$ cat src/rtl/fetch_queue_if.sv
// Handshake bundle between fetch, the prefetch queue and decode.
// The queue itself uses the slave modport; the fetch/decode side uses the master modport.
interface fetch_queue_if #(
    parameter int PTR_W = 2
);
    logic             flush;
    logic             in_valid;
    logic             in_ready;
    logic [31:0]      in_pc;
    logic [31:0]      in_instr;
    logic             out_valid;
    logic             out_ready;
    logic [31:0]      out_pc;
    logic [31:0]      out_instr;
    logic [31:0]      out_pc_plus4;
    logic [PTR_W:0]   count;

    modport slave (
        input  flush, in_valid, in_pc, in_instr, out_ready,
        output in_ready, out_valid, out_pc, out_instr, out_pc_plus4, count
    );

    modport master (
        output flush, in_valid, in_pc, in_instr, out_ready,
        input  in_ready, out_valid, out_pc, out_instr, out_pc_plus4, count
    );
endinterface

$ cat src/rtl/fetch_queue.sv
// Instruction prefetch queue: circular buffer of {PC, instruction} pairs between fetch and decode.
// A flush empties the queue in one cycle so no wrong-path instruction reaches decode.
module fetch_queue #(
    parameter int DEPTH = 4,
    parameter int PTR_W = 2
) (
    input logic           clk,
    input logic           rst,
    fetch_queue_if.slave  q
);
    localparam logic [PTR_W:0] FULL = (PTR_W + 1)'(DEPTH);

    logic [63:0]      mem_q [DEPTH];
    logic [63:0]      mem_d [DEPTH];
    logic [PTR_W-1:0] wr_ptr_q, wr_ptr_d;
    logic [PTR_W-1:0] rd_ptr_q, rd_ptr_d;
    logic [PTR_W:0]   count_q, count_d;
    logic             in_ready_w;
    logic             out_valid_w;
    logic             push;
    logic             pop;
    logic [63:0]      head;

    // Status comes straight from the occupancy register, never from the inputs.
    assign in_ready_w  = (count_q != FULL);
    assign out_valid_w = (count_q != '0);

    assign push = q.in_valid  && in_ready_w  && !q.flush;
    assign pop  = q.out_ready && out_valid_w && !q.flush;

    always_comb begin
        wr_ptr_d = wr_ptr_q;
        rd_ptr_d = rd_ptr_q;
        count_d  = count_q;
        if (q.flush) begin
            wr_ptr_d = '0;
            rd_ptr_d = '0;
            count_d  = '0;
        end else begin
            // DEPTH is a power of two, so pointer wrap is the natural overflow.
            if (push) wr_ptr_d = wr_ptr_q + 1'b1;
            if (pop)  rd_ptr_d = rd_ptr_q + 1'b1;
            case ({push, pop})
                2'b10:   count_d = count_q + 1'b1;
                2'b01:   count_d = count_q - 1'b1;
                default: count_d = count_q;
            endcase
        end
    end

    generate
        for (genvar gi = 0; gi < DEPTH; gi++) begin : g_entry
            assign mem_d[gi] = (push && (wr_ptr_q == PTR_W'(gi)))
                             ? {q.in_pc, q.in_instr} : mem_q[gi];
        end
    endgenerate

    // Entries are cleared on reset so the idle output data is never X.
    always_ff @(posedge clk) begin
        if (!rst) begin
            wr_ptr_q <= '0;
            rd_ptr_q <= '0;
            count_q  <= '0;
            for (int i = 0; i < DEPTH; i++) begin
                mem_q[i] <= '0;
            end
        end else begin
            wr_ptr_q <= wr_ptr_d;
            rd_ptr_q <= rd_ptr_d;
            count_q  <= count_d;
            for (int i = 0; i < DEPTH; i++) begin
                mem_q[i] <= mem_d[i];
            end
        end
    end

    assign head           = mem_q[rd_ptr_q];
    assign q.in_ready     = in_ready_w;
    assign q.out_valid    = out_valid_w;
    assign q.out_pc       = head[63:32];
    assign q.out_instr    = head[31:0];
    assign q.out_pc_plus4 = head[63:32] + 32'd4;
    assign q.count        = count_q;
endmodule

$ cat src/flat_wrapper.sv
// flat-port wrapper written by rule: the top's interface ports become plain ports
module fetch_queue_flat 
#(
    parameter int DEPTH = 4,
    parameter int PTR_W = 2
)
  (clk, rst, q_flush, q_in_valid, q_in_pc, q_in_instr, q_out_ready, q_in_ready, q_out_valid, q_out_pc, q_out_instr, q_out_pc_plus4, q_count);
  fetch_queue_if #(.PTR_W(PTR_W)) q_i ();
  input logic clk;
  input logic rst;
  input wire logic [$bits(q_i.flush)-1:0] q_flush;
  input wire logic [$bits(q_i.in_valid)-1:0] q_in_valid;
  input wire logic [$bits(q_i.in_pc)-1:0] q_in_pc;
  input wire logic [$bits(q_i.in_instr)-1:0] q_in_instr;
  input wire logic [$bits(q_i.out_ready)-1:0] q_out_ready;
  output wire logic [$bits(q_i.in_ready)-1:0] q_in_ready;
  output wire logic [$bits(q_i.out_valid)-1:0] q_out_valid;
  output wire logic [$bits(q_i.out_pc)-1:0] q_out_pc;
  output wire logic [$bits(q_i.out_instr)-1:0] q_out_instr;
  output wire logic [$bits(q_i.out_pc_plus4)-1:0] q_out_pc_plus4;
  output wire logic [$bits(q_i.count)-1:0] q_count;
  assign q_i.flush = q_flush;
  assign q_i.in_valid = q_in_valid;
  assign q_i.in_pc = q_in_pc;
  assign q_i.in_instr = q_in_instr;
  assign q_i.out_ready = q_out_ready;
  assign q_in_ready = q_i.in_ready;
  assign q_out_valid = q_i.out_valid;
  assign q_out_pc = q_i.out_pc;
  assign q_out_instr = q_i.out_instr;
  assign q_out_pc_plus4 = q_i.out_pc_plus4;
  assign q_count = q_i.count;
  fetch_queue #(.DEPTH(DEPTH), .PTR_W(PTR_W)) u_core (.clk(clk), .rst(rst), .q(q_i));
endmodule
$ cat config.mk
export PLATFORM = ihp-sg13g2
export DESIGN_NAME = fetch_queue_flat
export DESIGN_NICKNAME = d
export VERILOG_FILES = /design/src/rtl/fetch_queue_if.sv /design/src/rtl/fetch_queue.sv /design/src/flat_wrapper.sv
export SDC_FILE = /design/constraint.sdc
export NUM_CORES = 1
export LEC_CHECK = 0
export ABC_AREA = 1
export BUFFER_PORTS_ARGS = -buffer_cell sg13g2_buf_4
export CAP_MARGIN = 20
export CORE_ASPECT_RATIO = 0.7
export CORE_UTILIZATION = 30
export DETAILED_ROUTE_END_ITERATION = 12
export PLACE_DENSITY = 0.51
export SYNTH_ARGS = -nofsm -noshare
export SYNTH_HDL_FRONTEND = slang
export SYNTH_SLANG_ARGS = --single-unit
$ cat constraint.sdc
create_clock -name clk -period 4.8 [get_ports clk]
set_input_delay 0.48 -clock clk [delete_from_list [all_inputs] [get_ports clk]]
set_output_delay 0.48 -clock clk [all_outputs]
set_load 0.02 [all_outputs]
After elaboration in Yosys (flattened, before gate mapping). Memory sizes are Yosys's and may differ from the RTL's. A register that Yosys moved wholly into a read port is not among the register bits. Index checks and enable logic that the tools add are counted.

Add/subtract/negate cells: 5. Equality and inequality tests: 10. Mux-type cells: 13. Bitwise gates (word level): 5. Reduce and logical (&&, ||, !) cells: 17.

Operators with widths (number): 64-bit 2-to-1 mux (8); 32-bit by 3-bit adder with 32-bit output (second input constant) (1); 1-bit logical AND (8); 2-bit AND reduction (4); 2-bit == test (second input constant) (3); 3-bit case mux with 2 select lines (1); 2-bit by 1-bit adder with 2-bit output (second input constant) (2); 2-bit by 1-bit == test with 1-bit output (second input constant) (2); 2-bit 2-to-1 mux (2); 1-bit != test (second input constant) (4); 1-bit OR (4); 3-bit by 1-bit adder with 3-bit output (second input constant) (1); 3-bit != test (second input constant) (1); 3-bit nonzero test (1); 3-bit by 1-bit subtractor with 3-bit output (second input constant) (1); 2-bit zero test (1); 1-bit 2-to-1 mux (2); 2-bit nonzero test (1); 2-bit OR reduction (1); 1-bit zero test (1); 1-bit NOT (1).

Register bits after elaboration: 7. Memory bits (writable): 256. Input port bits: 69. Output and inout bits: 101. Word-level logic and storage cells: 54. Memories kept: 1.

Memory list: u_core.mem_q (depth 4, width 64, read ports 1, clocked after memory_dff 1, write ports 4, line fetch_queue.sv:13) `logic [63:0] mem_q [DEPTH];`.

Longest topological paths before layout. Gate-level depths: netlist of run 1.

Depth in word-level cells: 7. Gate-level depth with buffers: 18. Mapped depth without buffers: 16.

Worst setup path before layout of run 1. No wires, ideal clock.

Path kind: register to output. From: register with a tool-made name. To: output q_out_pc_plus4[29]. Data arrival time: 2.340 ns. Data required time: 4.320 ns. Setup slack: 1.980 ns. Cell stages (with the launch flop): 19. Path buffers: 4. Cells stage by stage: dfrbpq_1 buf_16 buf_16 nand2_1 nand3_1 and2_1 buf_1 nand4_1 nor3_2 nand4_1 nor3_2 nand4_1 nor3_2 nand4_1 buf_4 nor2_2 nand3_1 nand2_1 nand2_1.

RTL lines: end, declared (line flat_wrapper.sv:20) `output wire logic [$bits(q_i.out_pc_plus4)-1:0] q_out_pc_plus4;`.

==> impl_table.tex, run 1 <==
\begin{tabular}{lr}
\hline
Metric & Value \\
\hline
\multicolumn{2}{l}{\textbf{Place}} \\
\quad Final HPWL DP & 41,600 µm \\
\quad Final estimated routing congestion in global placement & 0.462 \\
\quad PortBufs & 169 \\
\quad Placement Setup Slack & 0.960 ns \\
\multicolumn{2}{l}{\textbf{Critical path}} \\
\quad Slowest cell on the critical path & sg13g2\_nand4\_1 \\
\quad Worst setup SP type & flop \\
\quad Register-to-register setup slack & 2.49 ns \\
\quad Cell Chain, Critical Path & buf\_1 -> buf\_1 -> nand2\_1 -> nand3\_1 -> nand2\_2 -> nor2\_2 -> nand4\_1 -> nor3\_2 -> nand4\_1 -> nor3\_2 -> nand4\_1 -> nor3\_2 -> nand4\_1 -> nor2\_2 -> nand3\_1 -> nand2\_1 -> nand2\_1 -> buf\_4 \\
\quad Capturing element of the worst setup path & q\_out\_pc\_plus4[31] \\
\quad Max Fanout on Critical Path & 8 \\
\quad Origin of the critical flop-to-flop path & u\_core.q.count[1]\$\_SDFFE\_PP0P\_ \\
\quad Reg2reg end & u\_core.mem\_q[0][25]\$\_SDFFCE\_PN0P\_ \\
\quad Number of buffers and inverters on the critical path & 3 \\
\quad Critical Setup Path Class & flop to primary output \\
\quad Critical Path RT & 4.32 ns \\
\quad Worst R2R Path Depth & 12 \\
\quad Arrival time at the worst endpoint & 3.65 ns \\
\quad Crit. path cell count & 18 \\
\quad Cell repeated most along the worst path & sg13g2\_nand4\_1 \\
\quad Slowest cell delay on critical path & 0.33 ns \\
\quad Setup crit end kind & primary output \\
\quad Kind of cell with the highest combined delay on the critical path & simple AND/OR/NAND/NOR gates \\
\multicolumn{2}{l}{\textbf{Die}} \\
\quad Core footprint & 74,700 µm² \\
\quad Std cell rows & 60 \\
\quad Area of the die & 97,000 µm² \\
\quad Number of tap cells added at floorplan & 0 \\
\quad Die outline height & 266 µm \\
\quad Initial cell density of the core & 30.6\% \\
\quad Die width & 365 µm \\
\quad Num ports & 170 \\
\multicolumn{2}{l}{\textbf{STA}} \\
\quad Headroom to the max-slew limit & 84.9\% \\
\quad Final count of hold timing violations & 0 \\
\quad Least-Margin Pin Slew & 0.378 ns \\
\quad Setup TNS & 0 ns \\
\quad Pins over their fanout limit & 0 \\
\quad Maximum clock rate & 242 MHz \\
\quad Worst hold margin & 0.287 ns \\
\quad Worst setup margin & 0.672 ns \\
\quad Maximum clock skew at final layout & 0.00548 ns \\
\quad Number of max-slew violations in the final report & 0 \\
\quad Unrepaired setup endpoints after global routing & no \\
\quad Final worst path period need & 4.13 ns \\
\quad Final clock period utilization by the worst path & 86.0\% \\
\quad Total setup violations reported at the end of the flow & 0 \\
\multicolumn{2}{l}{\textbf{Cells and area}} \\
\quad Most frequent standard cell in the layout excluding fill and tap cells & sg13g2\_nand2\_1 \\
\quad Number of antenna cells inserted & 0 \\
\quad Layout overhead on the synthesized area & 29.4\% \\
\quad Top library cells by usage in the layout, fill and taps aside & sg13g2\_nand2\_1 (433), sg13g2\_o21ai\_1 (284), sg13g2\_dfrbpq\_1 (265), sg13g2\_tiehi (265), sg13g2\_buf\_4 (169) \\
\quad Share of the core filled with cells & 39.6\% \\
\quad Layout net count & 2,047 \\
\quad Layout cell share with drive strength beyond 1 & 11.6\% \\
\multicolumn{2}{l}{\textbf{Clock tree}} \\
\quad Total CTS buffers & 43 \\
\quad Clk slew on worst S/H paths & 0.02 ns \\
\quad Maximum buffer depth of the clock tree & 3 \\
\quad Clock tree root buffer cell & sg13g2\_buf\_16 \\
\quad Hold buffer count at cts & 0 \\
\quad Clock net sink count & 265 \\
\quad Maximum level of the CTS H-tree & 3 \\
\quad Clock latency at the later pin of the worst-skew pair & 0.27 ns \\
\quad Resized cells post-CTS & 0 \\
\quad Number of post-CTS setup repair buffers & 0 \\
\quad Clock tree from TritonCTS & built \\
\multicolumn{2}{l}{\textbf{Detailed routing}} \\
\quad Total via count in the routed design & 10,700 \\
\quad Final wirelength & 53,200 µm \\
\quad Post-DR vias/cell & 5.41 \\
\quad Pre-antenna DRT Iters & 4 \\
\quad Post-DRT Antenna Nets & 0 \\
\quad Post-route DRC violation count & 0 \\
\quad DRT iter0 DRCs & 446 \\
\quad WL/cell & 26.8 µm \\
\multicolumn{2}{l}{\textbf{Yosys}} \\
\quad Post-Syn Instances & 1,466 \\
\quad Leading post-synthesis cells by cell area & sg13g2\_dfrbpq\_1 (57\%), sg13g2\_nand2\_1 (14\%), sg13g2\_o21ai\_1 (11\%) \\
\quad Simple-Gate Fraction of Synth Area & 17.4\% \\
\quad Number of distinct library cells after synthesis & 26 \\
\quad Area fraction of the dominant cell type after synthesis & 56.9\% \\
\quad Flip-flop and latch count after synthesis & 265 \\
\quad Cell Area, Synth & 22,800 µm² \\
\quad Synth Warn \# & 1 \\
\quad Share of the synthesized area in compound gates (AO/OA/AOI/OAI) & 17.6\% \\
\quad Sequential fraction of the synthesis area & 56.9\% \\
\quad Multiplexer share of the synthesized area & 0\% \\
\quad Main combinational cell family by area after synthesis & compound AO/OA/AOI/OAI gates \\
\quad Post-synthesis share of cell area spent on xor and xnor gates & 1.08\% \\
\quad Avg Inst Size Synth & 15.6 µm² \\
\quad Largest area contributor in the synthesized netlist & sg13g2\_dfrbpq\_1 \\
\multicolumn{2}{l}{\textbf{Power and ir drop}} \\
\quad Total power per unit cell area & 188 nW/µm² \\
\quad Leakage Power & 2970 nW \\
\quad Peak supply drop & 7930 µV \\
\multicolumn{2}{l}{\textbf{Run status}} \\
\quad Status & finished, final reports clean \\
\multicolumn{2}{l}{\textbf{Worst hold path}} \\
\quad Hold path startpoint & u\_core.mem\_q[3][13]\$\_SDFFCE\_PN0P\_ \\
\quad HP Class & flop to flop \\
\multicolumn{2}{l}{\textbf{Global route}} \\
\quad Aggregate global routing overflow & 0 \\
\quad Largest net degree at the start of global routing & 9 \\
\quad Initial antenna violation count & 0 \\
\quad Vias in the first global route & 11,300 \\
\quad Global router's overall resource usage & 7.12\% \\
\quad Global-route wire length before repair & 80,100 µm \\
\multicolumn{2}{l}{\textbf{Flow run}} \\
\quad Maximum capacitance violations & 0 \\
\hline
\end{tabular}
[routing by layer]
layer	share of wire, %	global-route usage [%]	routed length (µm)	up-vias
Metal5	0.064	0	34	-
Metal4	0.84	0	448	2
Metal3	46	12.3	24600	82
Metal2	53	16.6	28200	4879
Metal1	-	-	-	5774
[sequential cells by signal (all words and copies together), names as in the netlist, named ones only]
register / flops
u_core.q.count: 3
u_core.rd_ptr_q: 2
u_core.wr_ptr_q: 2
u_core.mem_q: 256
[power by group]
group / total [mW] / switching [mW] / internal, mW
combinational: 0.267 / 0.168 / 0.0988
clock: 2.24 / 0.719 / 1.51
sequential: 3.05 / 0.0131 / 3.04
total: 5.56 / 0.900 / 4.65
[cells by family (layout without fill, tap and decap cells)]
| family | Yosys count | count (layout) |
|---|---|---|
| XOR/XNOR | 17 | 17 |
| other | 1 | 265 |
| buffers and inverters | 225 | 479 |
| flip-flops | 265 | 265 |
| AND/OR/NAND/NOR | 523 | 523 |
| AO/OA/AOI/OAI | 435 | 435 |
[layout make-up]
| cell class | instances | area (µm²) |
|---|---|---|
| fill | 4738 | 45100 |
| sequential | 265 | 13000 |
| multi-input combinational | 975 | 8240 |
| timing repair buffer | 304 | 3430 |
| clock buffer | 50 | 2270 |
| tie | 265 | 1920 |
| inverter | 124 | 700 |
| clock inverter | 1 | 5.44 |
[how the worst min path moves through the flow]
stage / to / slack [ns] / cells after the start
after floorplan: u_core.mem_q[2][39]$_SDFFCE_PN0P_ / 0.27 / 2
after global placement: u_core.mem_q[0][6]$_SDFFCE_PN0P_ / 0.28 / 2
after detailed placement: u_core.mem_q[0][6]$_SDFFCE_PN0P_ / 0.28 / 2
after CTS: u_core.mem_q[0][6]$_SDFFCE_PN0P_ / 0.29 / 2
after global routing: u_core.mem_q[0][54]$_SDFFCE_PN0P_ / 0.30 / 2
final: u_core.mem_q[3][13]$_SDFFCE_PN0P_ / 0.29 / 2
[through the flow]
stage	instances	power, mW	cell area (µm²)
floorplan	1730	3.21	24800
global placement	1933	3.35	27300
detailed placement	1933	3.35	27300
CTS	1984	5.59	29500
global route	1984	5.71	29500
finish	1984	5.56	29500
[synth_stat cells (all sizes together)]
| cell type | count |
|---|---|
| a21oi | 111 |
| a22oi | 40 |
| and2 | 3 |
| buf | 101 |
| dfrbpq | 265 |
| inv | 124 |
| nand2 | 436 |
| nand2b | 2 |
| nand3 | 38 |
| nand4 | 4 |
| nor2 | 24 |
| nor2b | 6 |
| nor3 | 10 |
| o21ai | 284 |
| tiehi | 1 |
| xnor2 | 12 |
| xor2 | 5 |
[tightest hold or removal path: stages (launching register included)]
cell and delay (ns):
sg13g2_dfrbpq_1 0.17, sg13g2_nand2_1 0.04, sg13g2_o21ai_1 0.04
No activity file was read; power rests on OpenSTA's default activity.
==> run 2, diff against run 1 <==
--- a/config.mk
+++ b/config.mk
@@ -9,9 +9,9 @@
 export BUFFER_PORTS_ARGS = -buffer_cell sg13g2_buf_4
 export CAP_MARGIN = 20
 export CORE_ASPECT_RATIO = 0.7
-export CORE_UTILIZATION = 30
+export CORE_UTILIZATION = 50
 export DETAILED_ROUTE_END_ITERATION = 12
-export PLACE_DENSITY = 0.51
+export PLACE_DENSITY = 0.84
 export SYNTH_ARGS = -nofsm -noshare
 export SYNTH_HDL_FRONTEND = slang
 export SYNTH_SLANG_ARGS = --single-unit
==> run 2 against run 1 <==
  * Clock power is 9% lower
  * Clock-buffer cell count stayed put
  * Design area is 0.71% lower
  * Critical endpoint unchanged
  * Cell count is 0.10% lower
  * Combinational power hardly changed
  * Clock skew is 0.0065 ns higher
  * Critical path type unchanged
  * Global-route usage is 3.3 points higher
  * Non-clock buffer count is 2 lower
  * Total power is 3.5% lower
  * Maximum frequency is 3.1% lower
  * Sequential power hardly changed
==> impl_table.tex, run 2 (synthesized netlist as in run 1, its figures left out) <==
\begin{tabular}{lr}
\hline
Metric & Value \\
\hline
\multicolumn{2}{l}{\textbf{Run status}} \\
\quad Status & finished, final reports clean \\
\multicolumn{2}{l}{\textbf{Clock tree}} \\
\quad Clock net sink count & 265 (unchanged) \\
\quad Clock tree from TritonCTS & built \\
\quad Maximum level of the CTS H-tree & 3 (unchanged) \\
\quad Clk slew on worst S/H paths & 0.03 ns (about the same) \\
\quad Clock latency at the later pin of the worst-skew pair & 0.30 ns (+0.03 ns) \\
\quad Hold buffer count at cts & 0 (unchanged) \\
\quad Maximum buffer depth of the clock tree & 3 (unchanged) \\
\quad Resized cells post-CTS & 0 (unchanged) \\
\quad Clock tree root buffer cell & sg13g2\_buf\_8 \\
\quad Total CTS buffers & 43 (unchanged) \\
\quad Number of post-CTS setup repair buffers & 0 (unchanged) \\
\multicolumn{2}{l}{\textbf{Critical path}} \\
\quad Critical Setup Path Class & flop to primary output \\
\quad Max Fanout on Critical Path & 8 (unchanged) \\
\quad Register-to-register setup slack & 2.53 ns (+0.04 ns) \\
\quad Worst setup SP type & flop \\
\quad Setup crit end kind & primary output \\
\quad Arrival time at the worst endpoint & 3.78 ns (+0.13 ns) \\
\quad Critical Path RT & 4.32 ns (about the same) \\
\multicolumn{2}{l}{\textbf{Die}} \\
\quad Die outline height & 214 µm (-20\%) \\
\quad Initial cell density of the core & 51.5\% (+21 points) \\
\quad Number of tap cells added at floorplan & 0 (unchanged) \\
\quad Die width & 290 µm (-20\%) \\
\quad Num ports & 170 (unchanged) \\
\quad Std cell rows & 46 (-23\%) \\
\quad Core footprint & 44,300 µm² (-41\%) \\
\quad Area of the die & 62,100 µm² (-36\%) \\
\multicolumn{2}{l}{\textbf{Cells and area}} \\
\quad Number of antenna cells inserted & 0 (unchanged) \\
\quad Most flop-heavy register & u\_core.mem\_q \\
\quad Flip-flop count of the largest register after layout & 256 (unchanged) \\
\quad Most frequent standard cell in the layout excluding fill and tap cells & sg13g2\_nand2\_1 \\
\quad Layout overhead on the synthesized area & 28.5\% \\
\quad Layout net count & 2,045 (-0.098\%) \\
\quad Top library cells by usage in the layout, fill and taps aside & sg13g2\_nand2\_1 (433), sg13g2\_o21ai\_1 (284), sg13g2\_dfrbpq\_1 (265), sg13g2\_tiehi (265), sg13g2\_buf\_4 (169) \\
\quad Layout cell share with drive strength beyond 1 & 11.7\% (+0.012 points) \\
\quad Area of all placed cells without fillers & 29,300 µm² (-0.71\%) \\
\multicolumn{2}{l}{\textbf{Detailed routing}} \\
\quad Post-DRT Antenna Nets & 0 (unchanged) \\
\quad DRT iter0 DRCs & 535 (+20\%) \\
\quad Post-DR vias/cell & 5.57 (+2.9\%) \\
\quad Post-route DRC violation count & 0 (unchanged) \\
\quad Pre-antenna DRT Iters & 4 (unchanged) \\
\quad WL/cell & 25.0 µm (-7.0\%) \\
\quad Metal4 WL post-DR & 1330 µm (+200\%) \\
\quad Total via count in the routed design & 11,000 (+2.8\%) \\
\quad Total Metal3 wirelength after detailed routing & 22,900 µm (-6.6\%) \\
\quad Wire length the detailed router placed on Metal2 & 25,200 µm (-11\%) \\
\quad Final wirelength & 49,500 µm (-7.0\%) \\
\multicolumn{2}{l}{\textbf{Global route}} \\
\quad Initial antenna violation count & 0 (unchanged) \\
\quad Global-route wire length before repair & 77,700 µm (-3.0\%) \\
\quad Vias in the first global route & 11,500 (+2.2\%) \\
\quad Global router's overall resource usage & 10.4\% (+3.3 points) \\
\quad Aggregate global routing overflow & 0 (unchanged) \\
\quad Largest net degree at the start of global routing & 9 (unchanged) \\
\multicolumn{2}{l}{\textbf{STA}} \\
\quad Number of max-slew violations in the final report & 0 (unchanged) \\
\quad Final worst path period need & 4.26 ns (+0.131 ns) \\
\quad Headroom to the max-slew limit & 83.5\% (-1.5 points) \\
\quad Final clock period utilization by the worst path & 88.7\% (+2.7 points) \\
\quad Worst hold margin & 0.288 ns (+0.000733 ns) \\
\quad Maximum clock skew at final layout & 0.0120 ns (+0.00648 ns) \\
\quad Final count of hold timing violations & 0 (unchanged) \\
\quad Least-Margin Pin Slew & 0.415 ns (+0.0371 ns) \\
\quad Pins over their fanout limit & 0 (unchanged) \\
\quad Unrepaired setup endpoints after global routing & no \\
\quad Total setup violations reported at the end of the flow & 0 (unchanged) \\
\quad Maximum clock rate & 235 MHz (-3.1\%) \\
\quad Setup TNS & 0 ns (unchanged) \\
\multicolumn{2}{l}{\textbf{Power and ir drop}} \\
\quad Total power per unit cell area & 183 nW/µm² (-2.8\%) \\
\quad Leakage Power & 1130 nW (-62\%) \\
\quad Peak supply drop & 4090 µV (-48\%) \\
\multicolumn{2}{l}{\textbf{Place}} \\
\quad Final HPWL DP & 38,600 µm (-7.2\%) \\
\quad PortBufs & 169 (unchanged) \\
\quad Area after DPL & 27,300 µm² (about the same) \\
\quad Final estimated routing congestion in global placement & 0.537 (+16\%) \\
\multicolumn{2}{l}{\textbf{Worst hold path}} \\
\quad HP Class & flop to flop \\
\multicolumn{2}{l}{\textbf{Flow run}} \\
\quad Maximum capacitance violations & 0 (unchanged) \\
\hline
\end{tabular}
==> run 2: cell count changes in the layout (fill, tap and decap cells not counted) <==
| cell | previous run | this run |
|---|---|---|
| sg13g2_buf_8 | 0 | 9 |
| sg13g2_buf_1 | 135 | 133 |
| sg13g2_buf_16 | 50 | 41 |
==> run 2: power by group <==
part	internal (mW)	switching [mW]
clock network	1.37	0.667
logic	0.0986	0.166
registers	3.04	0.0138
total	4.51	0.847
==> run 2: stage by stage <==
| stage | std cells | setup WS, ns | power, mW | utilization [%] |
|---|---|---|---|---|
| after floorplan | 1730 | 1.98 | 3.21 | - |
| after CTS | 1982 | 0.535 | 5.37 | 66.2 |
| after global routing | 1982 | 0.0930 | 5.47 | 66.2 |
| after global placement | 1931 | 1.11 | 3.33 | 61.5 |
| after detailed placement | 1931 | 0.870 | 3.34 | 61.5 |
| final | 1982 | 0.541 | 5.36 | 66.2 |
==> run 2: critical path: stages (launching register included) <==
cell and delay [ns]:
sg13g2_dfrbpq_1 0.24, sg13g2_buf_1 0.19, sg13g2_inv_8 0.04, sg13g2_buf_1 0.15
sg13g2_nand2_1 0.10, sg13g2_nand3_1 0.07, sg13g2_nand2_2 0.10, sg13g2_nor2_2 0.12
sg13g2_nand4_1 0.24, sg13g2_nor3_2 0.19, sg13g2_nand4_1 0.24, sg13g2_nor3_2 0.21
sg13g2_nand4_1 0.33, sg13g2_nor3_2 0.27, sg13g2_nand4_1 0.37, sg13g2_nor3_2 0.26
sg13g2_nand3_1 0.15, sg13g2_nand2_1 0.09, sg13g2_buf_4 0.12
==> run 2: layout make-up <==
type                            count  area, µm²
Sequential cell                   265      13000
Clock inverter                      1       5.44
Multi-Input combinational cell    975       8240
Tie cell                          265       1920
Inverter                          124        700
Timing Repair Buffer              302       3420
Fill cell                        2142      15000
Clock buffer                       50       2070
==> run 2: final timing paths <==
| path | from | endpoint | cells past startpoint |
|---|---|---|---|
| setup / recovery | flop | q_out_pc_plus4[31] | 18 |
| hold / removal | u_core.mem_q[1][0]$_SDFFCE_PN0P_ | u_core.mem_q[1][0]$_SDFFCE_PN0P_ | 2 |
| setup reg to reg | u_core.q.count[1]$_SDFFE_PP0P_ | u_core.mem_q[2][21]$_SDFFCE_PN0P_ | 12 |
| hold reg to reg | u_core.mem_q[1][0]$_SDFFCE_PN0P_ | u_core.mem_q[1][0]$_SDFFCE_PN0P_ | 2 |
==> run 2: routing by layer <==
layer   global-route usage [%]  share of wire, %  vias to the layer above
Metal5                       0                 0                        -
Metal3                    17.7                46                      241
Metal1                       -                 -                     5762
Metal2                    24.3                51                     5031
Metal4                   0.190               2.7                        0
